### config.mk
export PLATFORM = ihp-sg13g2
export DESIGN_NAME = lcd_cmd_sequencer
export DESIGN_NICKNAME = d
export VERILOG_FILES = /design/src/rtl/lcd_cmd_sequencer.sv
export SDC_FILE = /design/constraint.sdc
export NUM_CORES = 1
export LEC_CHECK = 0
export BUFFER_PORTS_ARGS = -buffer_cell sg13g2_buf_2
export CAP_MARGIN = 20
export CORE_MARGIN = 18
export CORE_UTILIZATION = 55
export CTS_CLUSTER_SIZE = 8
export DETAILED_ROUTE_END_ITERATION = 8
export GPL_ROUTABILITY_DRIVEN = 0
export HOLD_SLACK_MARGIN = 0.1
export PLACE_DENSITY = 0.76
export SYNTH_ARGS = -nofsm -noshare
export SYNTH_HDL_FRONTEND = slang
export SYNTH_SLANG_ARGS = --single-unit
### constraint.sdc
create_clock -name clk -period 1.5 [get_ports clk]
set_input_delay 0.075 -clock clk [delete_from_list [all_inputs] [get_ports clk]]
set_output_delay 0.075 -clock clk [all_outputs]
set_load 0.01 [all_outputs]
### src/rtl/lcd_cmd_sequencer.sv
// HD44780 command sequencer: power-up init ROM, then drains a {rs,byte} FIFO; LCD_LINE_WRAP_EN adds auto line wrap.
// Latency: FIFO write while idle -> lcd_en rises 4 cycles later; each byte then owns setup+pulse+hold time.
// Backpressure: wr_ready drops only when the FIFO is full; requesters never wait on LCD timing.

module lcd_seq_fifo #(
    parameter int unsigned W  = 9,
    parameter int unsigned AW = 4
) (
    input  logic          clk,
    input  logic          reset,
    input  logic          push,
    input  logic [W-1:0]  push_data,
    output logic          ready,
    input  logic          pop,
    output logic [W-1:0]  head,
    output logic [AW:0]   level
);
    localparam int unsigned DEPTH = 2 ** AW;
    localparam int unsigned LW    = AW + 1;

    logic [W-1:0]  mem [DEPTH];
    logic [AW-1:0] wr_ptr;
    logic [AW-1:0] rd_ptr;
    logic          do_push;
    logic          do_pop;

    assign ready   = (level != LW'(DEPTH));
    assign do_push = push && ready;
    assign do_pop  = pop && (level != '0);
    assign head    = mem[rd_ptr];

    always_ff @(posedge clk) begin
        if (do_push) begin
            mem[wr_ptr] <= push_data;
        end
    end

    always_ff @(posedge clk or posedge reset) begin
        if (reset) begin
            wr_ptr <= '0;
            rd_ptr <= '0;
            level  <= '0;
        end else begin
            if (do_push) begin
                wr_ptr <= wr_ptr + 1'b1;
            end
            if (do_pop) begin
                rd_ptr <= rd_ptr + 1'b1;
            end
            case ({do_push, do_pop})
                2'b10:   level <= level + 1'b1;
                2'b01:   level <= level - 1'b1;
                default: level <= level;
            endcase
        end
    end
endmodule

module lcd_cmd_sequencer #(
    parameter int unsigned EN_CYCLES    = 25,
    parameter int unsigned HOLD_CYCLES  = 2500,
    parameter int unsigned LONG_CYCLES  = 82000,
    parameter int unsigned PWRUP_CYCLES = 750000,
    parameter int unsigned FIFO_AW      = 4
) (
    input  logic               clk,
    input  logic               reset,
    input  logic               wr_valid,
    output logic               wr_ready,
    input  logic               wr_rs,
    input  logic [7:0]         wr_data,
    output logic [FIFO_AW:0]   fifo_level,
    output logic               init_done,
    output logic               busy,
    output logic               lcd_rs,
    output logic               lcd_rw,
    output logic               lcd_en,
    output logic [7:0]         lcd_db
);
    typedef enum logic [2:0] {
        ST_PWRUP,
        ST_LOAD,
        ST_SETUP,
        ST_PULSE,
        ST_HOLD,
        ST_IDLE
    } state_t;

    state_t      state;
    state_t      state_next;
    logic [31:0] timer;
    logic [31:0] hold_len;
    logic        timer_done;
    logic [3:0]  init_idx;
    logic        init_complete;
    logic        long_hold;

    logic [8:0]  fifo_head;
    logic        fifo_empty;

    logic        take_rom;
    logic        take_fifo;
    logic        sel_rs;
    logic [7:0]  sel_db;
    logic        sel_long;

    function automatic logic [7:0] rom_byte(input logic [2:0] idx);
        case (idx)
            3'd0, 3'd1, 3'd2: rom_byte = 8'h30;
            3'd3:             rom_byte = 8'h38;
            3'd4:             rom_byte = 8'h08;
            3'd5:             rom_byte = 8'h01;
            3'd6:             rom_byte = 8'h06;
            default:          rom_byte = 8'h0C;
        endcase
    endfunction

    // Wake-up bytes and clear need the long settle time.
    function automatic logic rom_long(input logic [2:0] idx);
        rom_long = (idx < 3'd3) || (idx == 3'd5);
    endfunction

    function automatic logic cmd_long(input logic rs, input logic [7:0] data);
        cmd_long = !rs && (data inside {8'h01, 8'h02, 8'h03});
    endfunction

    lcd_seq_fifo #(
        .W  (9),
        .AW (FIFO_AW)
    ) u_fifo (
        .clk       (clk),
        .reset     (reset),
        .push      (wr_valid),
        .push_data ({wr_rs, wr_data}),
        .ready     (wr_ready),
        .pop       (take_fifo),
        .head      (fifo_head),
        .level     (fifo_level)
    );

    assign fifo_empty    = (fifo_level == '0);
    assign init_complete = init_idx[3];
    assign busy          = (state != ST_IDLE) || !fifo_empty;
    assign lcd_rw        = 1'b0;
    assign hold_len      = long_hold ? LONG_CYCLES : HOLD_CYCLES;

`ifdef LCD_LINE_WRAP_EN
    logic       cur_line;
    logic [3:0] cur_col;
    logic       wrap_pend;
    logic       take_inj;
`endif

    always_comb begin
        case (state)
            ST_PWRUP: timer_done = (timer == PWRUP_CYCLES - 1);
            ST_PULSE: timer_done = (timer == EN_CYCLES - 1);
            ST_HOLD:  timer_done = (timer == hold_len - 1);
            default:  timer_done = 1'b0;
        endcase
    end

    always_ff @(posedge clk or posedge reset) begin
        if (reset) begin
            state <= ST_PWRUP;
        end else begin
            state <= state_next;
        end
    end

    always_comb begin
        state_next = state;
        take_rom   = 1'b0;
        take_fifo  = 1'b0;
        sel_rs     = 1'b0;
        sel_db     = 8'h00;
        sel_long   = 1'b0;
`ifdef LCD_LINE_WRAP_EN
        take_inj   = 1'b0;
`endif
        case (state)
            ST_PWRUP: begin
                if (timer_done) begin
                    state_next = ST_LOAD;
                end
            end
            ST_LOAD: begin
                state_next = ST_SETUP;
                if (!init_complete) begin
                    take_rom = 1'b1;
                    sel_db   = rom_byte(init_idx[2:0]);
                    sel_long = rom_long(init_idx[2:0]);
                end
`ifdef LCD_LINE_WRAP_EN
                else if (wrap_pend) begin
                    take_inj = 1'b1;
                    sel_db   = cur_line ? 8'h80 : 8'hC0;
                end
`endif
                else if (!fifo_empty) begin
                    take_fifo = 1'b1;
                    sel_rs    = fifo_head[8];
                    sel_db    = fifo_head[7:0];
                    sel_long  = cmd_long(fifo_head[8], fifo_head[7:0]);
                end else begin
                    state_next = ST_IDLE;
                end
            end
            ST_SETUP: state_next = ST_PULSE;
            ST_PULSE: begin
                if (timer_done) begin
                    state_next = ST_HOLD;
                end
            end
            ST_HOLD: begin
                if (timer_done) begin
                    state_next = ST_LOAD;
                end
            end
            ST_IDLE: begin
                if (!fifo_empty) begin
                    state_next = ST_LOAD;
                end
            end
            default: state_next = ST_PWRUP;
        endcase
    end

    always_ff @(posedge clk or posedge reset) begin
        if (reset) begin
            timer     <= '0;
            init_idx  <= '0;
            init_done <= 1'b0;
            long_hold <= 1'b0;
            lcd_rs    <= 1'b0;
            lcd_db    <= 8'h00;
            lcd_en    <= 1'b0;
        end else begin
            timer  <= ((state_next != state) || (state == ST_IDLE)) ? '0 : timer + 32'd1;
            lcd_en <= (state_next == ST_PULSE);
            // Bus only moves when a new entry is selected; it idles on the last byte.
            if ((state == ST_LOAD) && (state_next == ST_SETUP)) begin
                lcd_rs    <= sel_rs;
                lcd_db    <= sel_db;
                long_hold <= sel_long;
            end
            if (take_rom) begin
                init_idx <= init_idx + 4'd1;
            end
            if ((state == ST_HOLD) && timer_done && init_complete) begin
                init_done <= 1'b1;
            end
        end
    end

`ifdef LCD_LINE_WRAP_EN
    // Cursor model mirrors what the controller's address counter does for queued traffic.
    always_ff @(posedge clk or posedge reset) begin
        if (reset) begin
            cur_line  <= 1'b0;
            cur_col   <= 4'd0;
            wrap_pend <= 1'b0;
        end else if (take_inj) begin
            cur_line  <= ~cur_line;
            cur_col   <= 4'd0;
            wrap_pend <= 1'b0;
        end else if (take_fifo) begin
            if (fifo_head[8]) begin
                if (cur_col == 4'd15) begin
                    wrap_pend <= 1'b1;
                end
                cur_col <= cur_col + 4'd1;
            end else if (cmd_long(1'b0, fifo_head[7:0])) begin
                cur_line <= 1'b0;
                cur_col  <= 4'd0;
            end else if (fifo_head[7]) begin
                cur_line <= fifo_head[6];
                cur_col  <= fifo_head[3:0];
            end
        end
    end
`endif

endmodule

==> flow_metrics.env, run 1 <==
export IMPL_num_antenna_cells=0
export IMPL_yosysMostFrequentCell="dfrbpq_1"
export IMPL_die_area_mm2=0.04737
export IMPL_ys_top_cells_by_area="dfrbpq_1, mux2_1, mux4_1"
export IMPL_synth_area_leader_cell="dfrbpq_1"
export IMPL_power_density_mw_per_mm2=828.7
export IMPL_grt_max_degree=9
export IMPL_rows=47
export IMPL_grt_usage=0.08427
export IMPL_fillers=1404
export IMPL_synth_warning_count=1
export IMPL_r2r_setup_slack_ps=-9
export IMPL_yosys_register_bits=208
export IMPL_core_area_mm2=0.03215
export IMPL_fin_crit_ps=1509
export IMPL_antenna_found_initial=0
export IMPL_crit_family="simple AND/OR/NAND/NOR gates"
export IMPL_start_kind="register"
export IMPL_final_util=0.6815
export IMPL_clock_sinks=208
export IMPL_p_leak_nw=806.1
export IMPL_syn2layout_area_growth_pct=20.72
export IMPL_intPower_mw=14.91
export IMPL_drt_pass1_iter_count=5
export IMPL_fin_crit_sh=1.006
export IMPL_slew_violations=0
export IMPL_cts_root_buf="buf_8"
export IMPL_end_kind="register"
export IMPL_cts_buffer_depth=3
export IMPL_cp_arrival_ps=1690
export IMPL_switching_share=0.1787
export IMPL_vias_per_cell=6.102
export IMPL_totalWireLength_um=30570
export IMPL_num_vias=6456
export IMPL_drv_fanout=0
export IMPL_status="complete, but fails checks"
export IMPL_nWellTaps=0
export IMPL_fin_skew_ps=7.605
export IMPL_cts_max_level=2
export IMPL_switchingPower_mw=3.246
export IMPL_dpl_cell_area_mm2=0.01986
export IMPL_synth_avg_cell_area_um2=23.15
export IMPL_critPathMaxFanout=8
export IMPL_whs_ps=123.1
export IMPL_synth_cells=784
export IMPL_violations="setup timing"
export IMPL_grt_pass1_vias=6800
export IMPL_initial_core_util=0.5645
export IMPL_drv_cap=0
export IMPL_max_stage_delay_ps=220
export IMPL_hold_class="in -> async"
export IMPL_cts_tree="built"
export IMPL_path_clk_slew_ps=30
export IMPL_clockPowerShare=0.248
export IMPL_synthesis_area_mm2=0.01815
export IMPL_critPathBufInv=3
export IMPL_drcViolationCount=0
export IMPL_max_freq_mhz=662.5
export IMPL_final_setup_worst_slack_ps=-9.427
export IMPL_place_ws_ps=-33.71
export IMPL_ys_types=37
export IMPL_fin_area_mm2=0.02191
export IMPL_path_common_cell="buf_8"
export IMPL_comb_power_share=0.151
export IMPL_grt_pass1_wl_um=47110
export IMPL_crit_path_cell_trace="buf_8 -> nand3b_1 -> nor3_1 -> a221oi_1 -> nor4_2 -> nand4_1 -> nand2_2 -> buf_8 -> buf_16 -> nor2_2"
export IMPL_numCtsBuffers=31
export IMPL_drt_iter0_markers=226
export IMPL_hpwl_um=22360
export IMPL_wl_per_cell_um=28.89
export IMPL_synth_flop_cell="dfrbpq_1"
export IMPL_ys_seq_area_frac=0.5614
export IMPL_max_slew_margin_rel=0.8854
export IMPL_setup_viol=5
export IMPL_clk_latency_ps=300
export IMPL_sequentialPowerShare=0.601
export IMPL_drive_above_1_share=0.1560
export IMPL_pin_count=31
export IMPL_nNetsFinal=1070
export IMPL_ir_drop_mv=15.72
export IMPL_detail_route_antenna_nets=0
export IMPL_rsz0062_at_grt="yes"
export IMPL_gr_total_overflow=0
export IMPL_crit_type="reg -> reg"
export IMPL_netlist_top_cells_count="dfrbpq_1, mux2_1, nor2_1"
export IMPL_cpMaxStageDelayCell="nand4_1"
export IMPL_synth_top_area_frac=0.5614
export IMPL_port_buffers=29
export IMPL_crit_required_ps=1680
export IMPL_dieWidth_um=217.7
export IMPL_die_y_um=217.7
export IMPL_worstMarginPinSlew_ps=287.3
export IMPL_finalHoldViolCount=0
[final timing paths]
path,from,end,depth (start not counted)
worst max-delay path,state[0]$_DFF_PP0_,timer[5]$_DFF_PP0_,10
worst min-delay path,reset,timer[25]$_DFF_PP0_,2
worst max register to register,state[0]$_DFF_PP0_,timer[5]$_DFF_PP0_,10
worst min register to register,init_done$_DFFE_PP0P_,init_done$_DFFE_PP0P_,2
max in group asynchronous,reset,lcd_db[0]$_DFFE_PP0P_,4
min in group clk,wr_data[2],u_fifo.mem[6][2]$_DFFE_PP_,3
[cell families after synthesis]
logic type / count (synthesis) / share of synthesized area
AO/OA/AOI/OAI: 46 / 0.02677
flip-flops: 208 / 0.5614
other: 2 / 0.0007998
XOR/XNOR: 46 / 0.03679
multiplexers: 187 / 0.2287
AND/OR/NAND/NOR: 203 / 0.1005
buffers and inverters: 92 / 0.04499
[state kept, by name (all words and copies together), names as in the netlist]
| name | count |
|---|---|
| u_fifo.level | 5 |
| u_fifo.mem | 144 |
| lcd_en | 1 |
| lcd_db | 8 |
| lcd_rs | 1 |
| long_hold | 1 |
| init_done | 1 |
| timer | 32 |
| u_fifo.wr_ptr | 4 |
| state | 3 |
| init_idx | 4 |
| u_fifo.rd_ptr | 4 |
[metrics by stage]
| stage | total power [mW] | TNS [ps] | std cells |
|---|---|---|---|
| 6_report | 18.16 | -14.23 | 1058 |
| 3_3_place_gp | 13.55 | 0 | 1001 |
| 4_1_cts | 18.19 | 0 | 1043 |
| 2_1_floorplan | 12.83 | 0 | 927 |
| 3_5_place_dp | 13.67 | -413.8 | 1001 |
| 5_1_grt | 18.78 | -2384 | 1058 |
[metal layers]
metal,GRT usage,vias to the layer above,routed length [µm],share of wire
Metal2,0.2131,2986,16600,0.54
Metal4,0.001296,0,747,0.024
Metal3,0.1318,104,13220,0.43
Metal5,0,-,0,0
Metal1,-,3366,-,-
[what timing repair did]
| action | 4_1_cts | 5_1_grt |
|---|---|---|
| endpoints found under the hold margin | 16 | 0 |
| hold buffers | 9 | 0 |
| gates resized for setup | 2 | 60 |
| setup buffers | 0 | 15 |
| pin swaps | 1 | 44 |
| endpoints found under the setup margin | 25 | 41 |
[placed cells by master (no fill, tap or decap), drive strengths merged, types with 4 or more instances in the layout]
cell / instances
a221oi: 5
a21oi: 12
nand2b: 8
nor4: 11
nor2b: 18
a21o: 5
nand2: 40
or2: 4
buf: 201
a22oi: 10
and4: 4
nor2: 46
dfrbpq: 208
nand3: 21
mux4: 38
mux2: 149
nand4: 12
inv: 13
nor3: 12
dlygate4sd3: 9
xor2: 23
tiehi: 144
and3: 6
and2: 15
o21ai: 14
xnor2: 23
[power by group through the flow]
stage	Clock (mW)	Sequential [mW]	Combinational, mW
floorplan	0	10.7	2.13
global placement	0	10.9	2.61
detailed placement	0	11.0	2.69
CTS	4.53	10.9	2.73
global route	4.72	11.1	2.98
finish	4.50	10.9	2.74
[final cells by class]
| class | count | area [µm²] | share of cell area |
|---|---|---|---|
| clock buffers | 33 | 1388 | 0.06335 |
| inverters | 13 | 70.76 | 0.003230 |
| multi-input cells | 482 | 7278 | 0.3321 |
| flip-flops and latches | 208 | 10200 | 0.4654 |
| tie cells | 145 | 1052 | 0.04803 |
| repair buffers | 177 | 1925 | 0.08786 |
Note: power is estimated with default switching activity, not from simulation.
==> run 2, diff against run 1 <==
- ABC_AREA: unset -> 1
- BUFFER_PORTS_ARGS: -buffer_cell sg13g2_buf_2 -> -buffer_cell sg13g2_buf_4
==> flow_metrics.env, run 2 <==
export IMPL_path_clk_slew_ps=30
export IMPL_num_vias=9042
export IMPL_crit_required_ps=1660
export IMPL_grt_max_degree=9
export IMPL_finalHoldViolCount=0
export IMPL_crit_family="simple AND/OR/NAND/NOR gates"
export IMPL_synth_warning_count=1
export IMPL_path_depth=17
export IMPL_hold_class="in -> async"
export IMPL_die_y_um=216.5
export IMPL_gr_total_overflow=0
export IMPL_dpl_cell_area_mm2=0.02093
export IMPL_largest_register="u_fifo.mem"
export IMPL_ir_drop_mv=21.78
export IMPL_largestRegisters="u_fifo.mem: 144 flops, timer: 32 flops, lcd_db: 8 flops"
export IMPL_die_area_mm2=0.04685
export IMPL_ys_top_cells_by_area="dfrbpq_1, nand2_1, o21ai_1"
export IMPL_hpwl_um=26680
export IMPL_ys_types=28
export IMPL_crit_path_cell_trace="inv_2 -> nor3_2 -> inv_2 -> nand2_2 -> buf_1 -> nand2_1 -> a221oi_1 -> nand2_2 -> buf_1 -> a21oi_2 -> nand3_1 -> nand2_1 -> nand3_1 -> nor2_2 -> inv_4 -> buf_8 -> nor3_2"
export IMPL_timing_setup_tns_ps=-14530
export IMPL_synth_avg_cell_area_um2=15.88
export IMPL_max_slew_margin_rel=0.8725
export IMPL_max_stage_delay_ps=220
export IMPL_end_kind="register"
export IMPL_reg2regPathDepth=17
export IMPL_vias_per_cell=5.822
export IMPL_r2r_start="state[2]$_DFF_PP0_"
export IMPL_violations="setup timing"
export IMPL_drt_iter0_markers=492
export IMPL_synth_cells=1128
export IMPL_drive_above_1_share=0.1603
export IMPL_max_freq_mhz=504.1
export IMPL_clk_latency_ps=300
export IMPL_fin_crit_sh=1.322
export IMPL_cpMaxStageDelayCell="a221oi_1"
export IMPL_place_ws_ps=-417.3
export IMPL_seq_area_mm2=0.01020
export IMPL_pin_count=31
export IMPL_rows=47
export IMPL_num_antenna_cells=0
export IMPL_detail_route_antenna_nets=0
export IMPL_yosysMostFrequentCell="nand2_1"
export IMPL_dieWidth_um=216.5
export IMPL_cp_startpoint="state[2]$_DFF_PP0_"
export IMPL_netlist_top_cells_count="nand2_1, dfrbpq_1, o21ai_1"
export IMPL_synth_area_leader_cell="dfrbpq_1"
export IMPL_worstMarginPinSlew_ps=319.6
export IMPL_critPathCapture="timer[10]$_DFF_PP0_"
export IMPL_power_density_mw_per_mm2=758.9
export IMPL_drcViolationCount=0
export IMPL_synth_top_area_frac=0.5689
export IMPL_syn2layout_area_growth_pct=30.35
export IMPL_drt_pass1_iter_count=5
export IMPL_layout_common_cells="buf_1, nand2_1, dfrbpq_1, o21ai_1, tiehi"
export IMPL_multi_input_area_mm2=0.007216
export IMPL_core_area_mm2=0.03198
export IMPL_numCtsBuffers=31
export IMPL_p_leak_nw=701.2
export IMPL_initial_core_util=0.5601
export IMPL_drv_fanout=0
export IMPL_grt_pass1_vias=8853
export IMPL_r2r_setup_slack_ps=-480
export IMPL_status="complete, but fails checks"
export IMPL_cts_root_buf="buf_8"
export IMPL_final_setup_worst_slack_ps=-483.6
export IMPL_wl_per_cell_um=23.73
export IMPL_port_buffers=29
export IMPL_fillers=1419
export IMPL_grt_pass1_wl_um=57420
export IMPL_fin_crit_ps=1984
export IMPL_nNetsFinal=1565
export IMPL_whs_ps=181.0
export IMPL_grt_usage=0.1013
export IMPL_critPathMaxFanout=6
export IMPL_cts_buffer_depth=3
export IMPL_start_kind="register"
export IMPL_synthesis_area_mm2=0.01791
export IMPL_critPathBufInv=6
export IMPL_totalWireLength_um=36860
export IMPL_final_common_cell="buf_1"
export IMPL_fin_skew_ps=5.018
export IMPL_worstReg2RegEnd="timer[10]$_DFF_PP0_"
export IMPL_largest_reg_flops=144
export IMPL_cts_max_level=2
export IMPL_rsz0062_at_grt="yes"
export IMPL_fin_area_mm2=0.02335
export IMPL_ys_seq_area_frac=0.5689
export IMPL_antenna_found_initial=0
export IMPL_drv_cap=0
export IMPL_slew_violations=0
export IMPL_synth_flop_cell="dfrbpq_1"
export IMPL_clock_sinks=208
export IMPL_yosys_register_bits=208
export IMPL_cp_arrival_ps=2140
export IMPL_setup_viol=34
export IMPL_crit_type="reg -> reg"
export IMPL_nWellTaps=0
export IMPL_cts_tree="built"
run 2: cell types whose count changed after synthesis, sizes merged, moves of 12 or more:
cell and change:
a21oi +43, and2 -12, inv +64, mux2 -148, mux4 -38, nand2 +182, nand2b +52, nand3 +52
nor2 +25, nor2b -12, nor3 +33, o21ai +155, xor2 -20
run 2: cell families (layout without fill, tap and decap cells):
group | Yosys count | count (layout) | synth area share
AND/OR/NAND/NOR | 498 | 498 | 0.2286
AO/OA/AOI/OAI | 253 | 253 | 0.1337
flip-flops | 208 | 208 | 0.5689
buffers and inverters | 148 | 430 | 0.05237
XOR/XNOR | 18 | 18 | 0.01459
other | 2 | 145 | 0.0008104
multiplexers | 1 | 1 | 0.001013
run 2: how the worst min path moves through the flow:
stage | startpoint | end | slack (ps) | cells after the start
after detailed placement | u_fifo.mem[12][7]$_DFFE_PP_ | u_fifo.mem[12][7]$_DFFE_PP_ | 280 | 2
after CTS | reset | u_fifo.rd_ptr[2]$_DFFE_PP0P_ | 180 | 2
after global placement | u_fifo.mem[4][7]$_DFFE_PP_ | u_fifo.mem[4][7]$_DFFE_PP_ | 280 | 2
final | reset | u_fifo.rd_ptr[2]$_DFFE_PP0P_ | 180 | 2
after global routing | reset | u_fifo.rd_ptr[2]$_DFFE_PP0P_ | 170 | 2
after floorplan | wr_valid | u_fifo.wr_ptr[0]$_DFFE_PP0P_ | 230 | 2
run 2: stage by stage:
step | power, mW | cells | utilization
6_report | 17.72 | 1553 | 0.7301
3_3_place_gp | 12.94 | 1463 | 0.6544
2_1_floorplan | 12.17 | 1271 | -
3_5_place_dp | 13.08 | 1463 | 0.6544
4_1_cts | 17.62 | 1541 | 0.7147
5_1_grt | 18.37 | 1553 | 0.7301
run 2: area by class of cell:
| class | count | area share |
|---|---|---|
| tie | 145 | 0.04507 |
| sequential | 208 | 0.4371 |
| multi-input combinational | 770 | 0.3091 |
| clock buffer | 33 | 0.05945 |
| inverter | 77 | 0.01943 |
| timing repair buffer | 320 | 0.1299 |
run 2: per-layer routing:
| metal | wire, µm | up-vias | GRT usage |
|---|---|---|---|
| Metal1 | - | 4630 | - |
| Metal2 | 19590 | 4145 | 0.2563 |
| Metal3 | 15840 | 259 | 0.1598 |
| Metal4 | 1356 | 8 | 0 |
| Metal5 | 75 | - | 0 |
run 2: report_power, final:
| part | switching [mW] | total, mW | internal, mW |
|---|---|---|---|
| Sequential | 0.612 | 10.6 | 9.96 |
| Clock | 1.56 | 4.50 | 2.94 |
| Combinational | 1.45 | 2.64 | 1.19 |
run 2: what timing repair did:
item,4_1_cts,5_1_grt
endpoints found under the hold margin,12,0
hold buffers,7,0
resized for setup,25,86
pin swaps,17,24
setup endpoints to repair,42,163
setup buffers,39,18
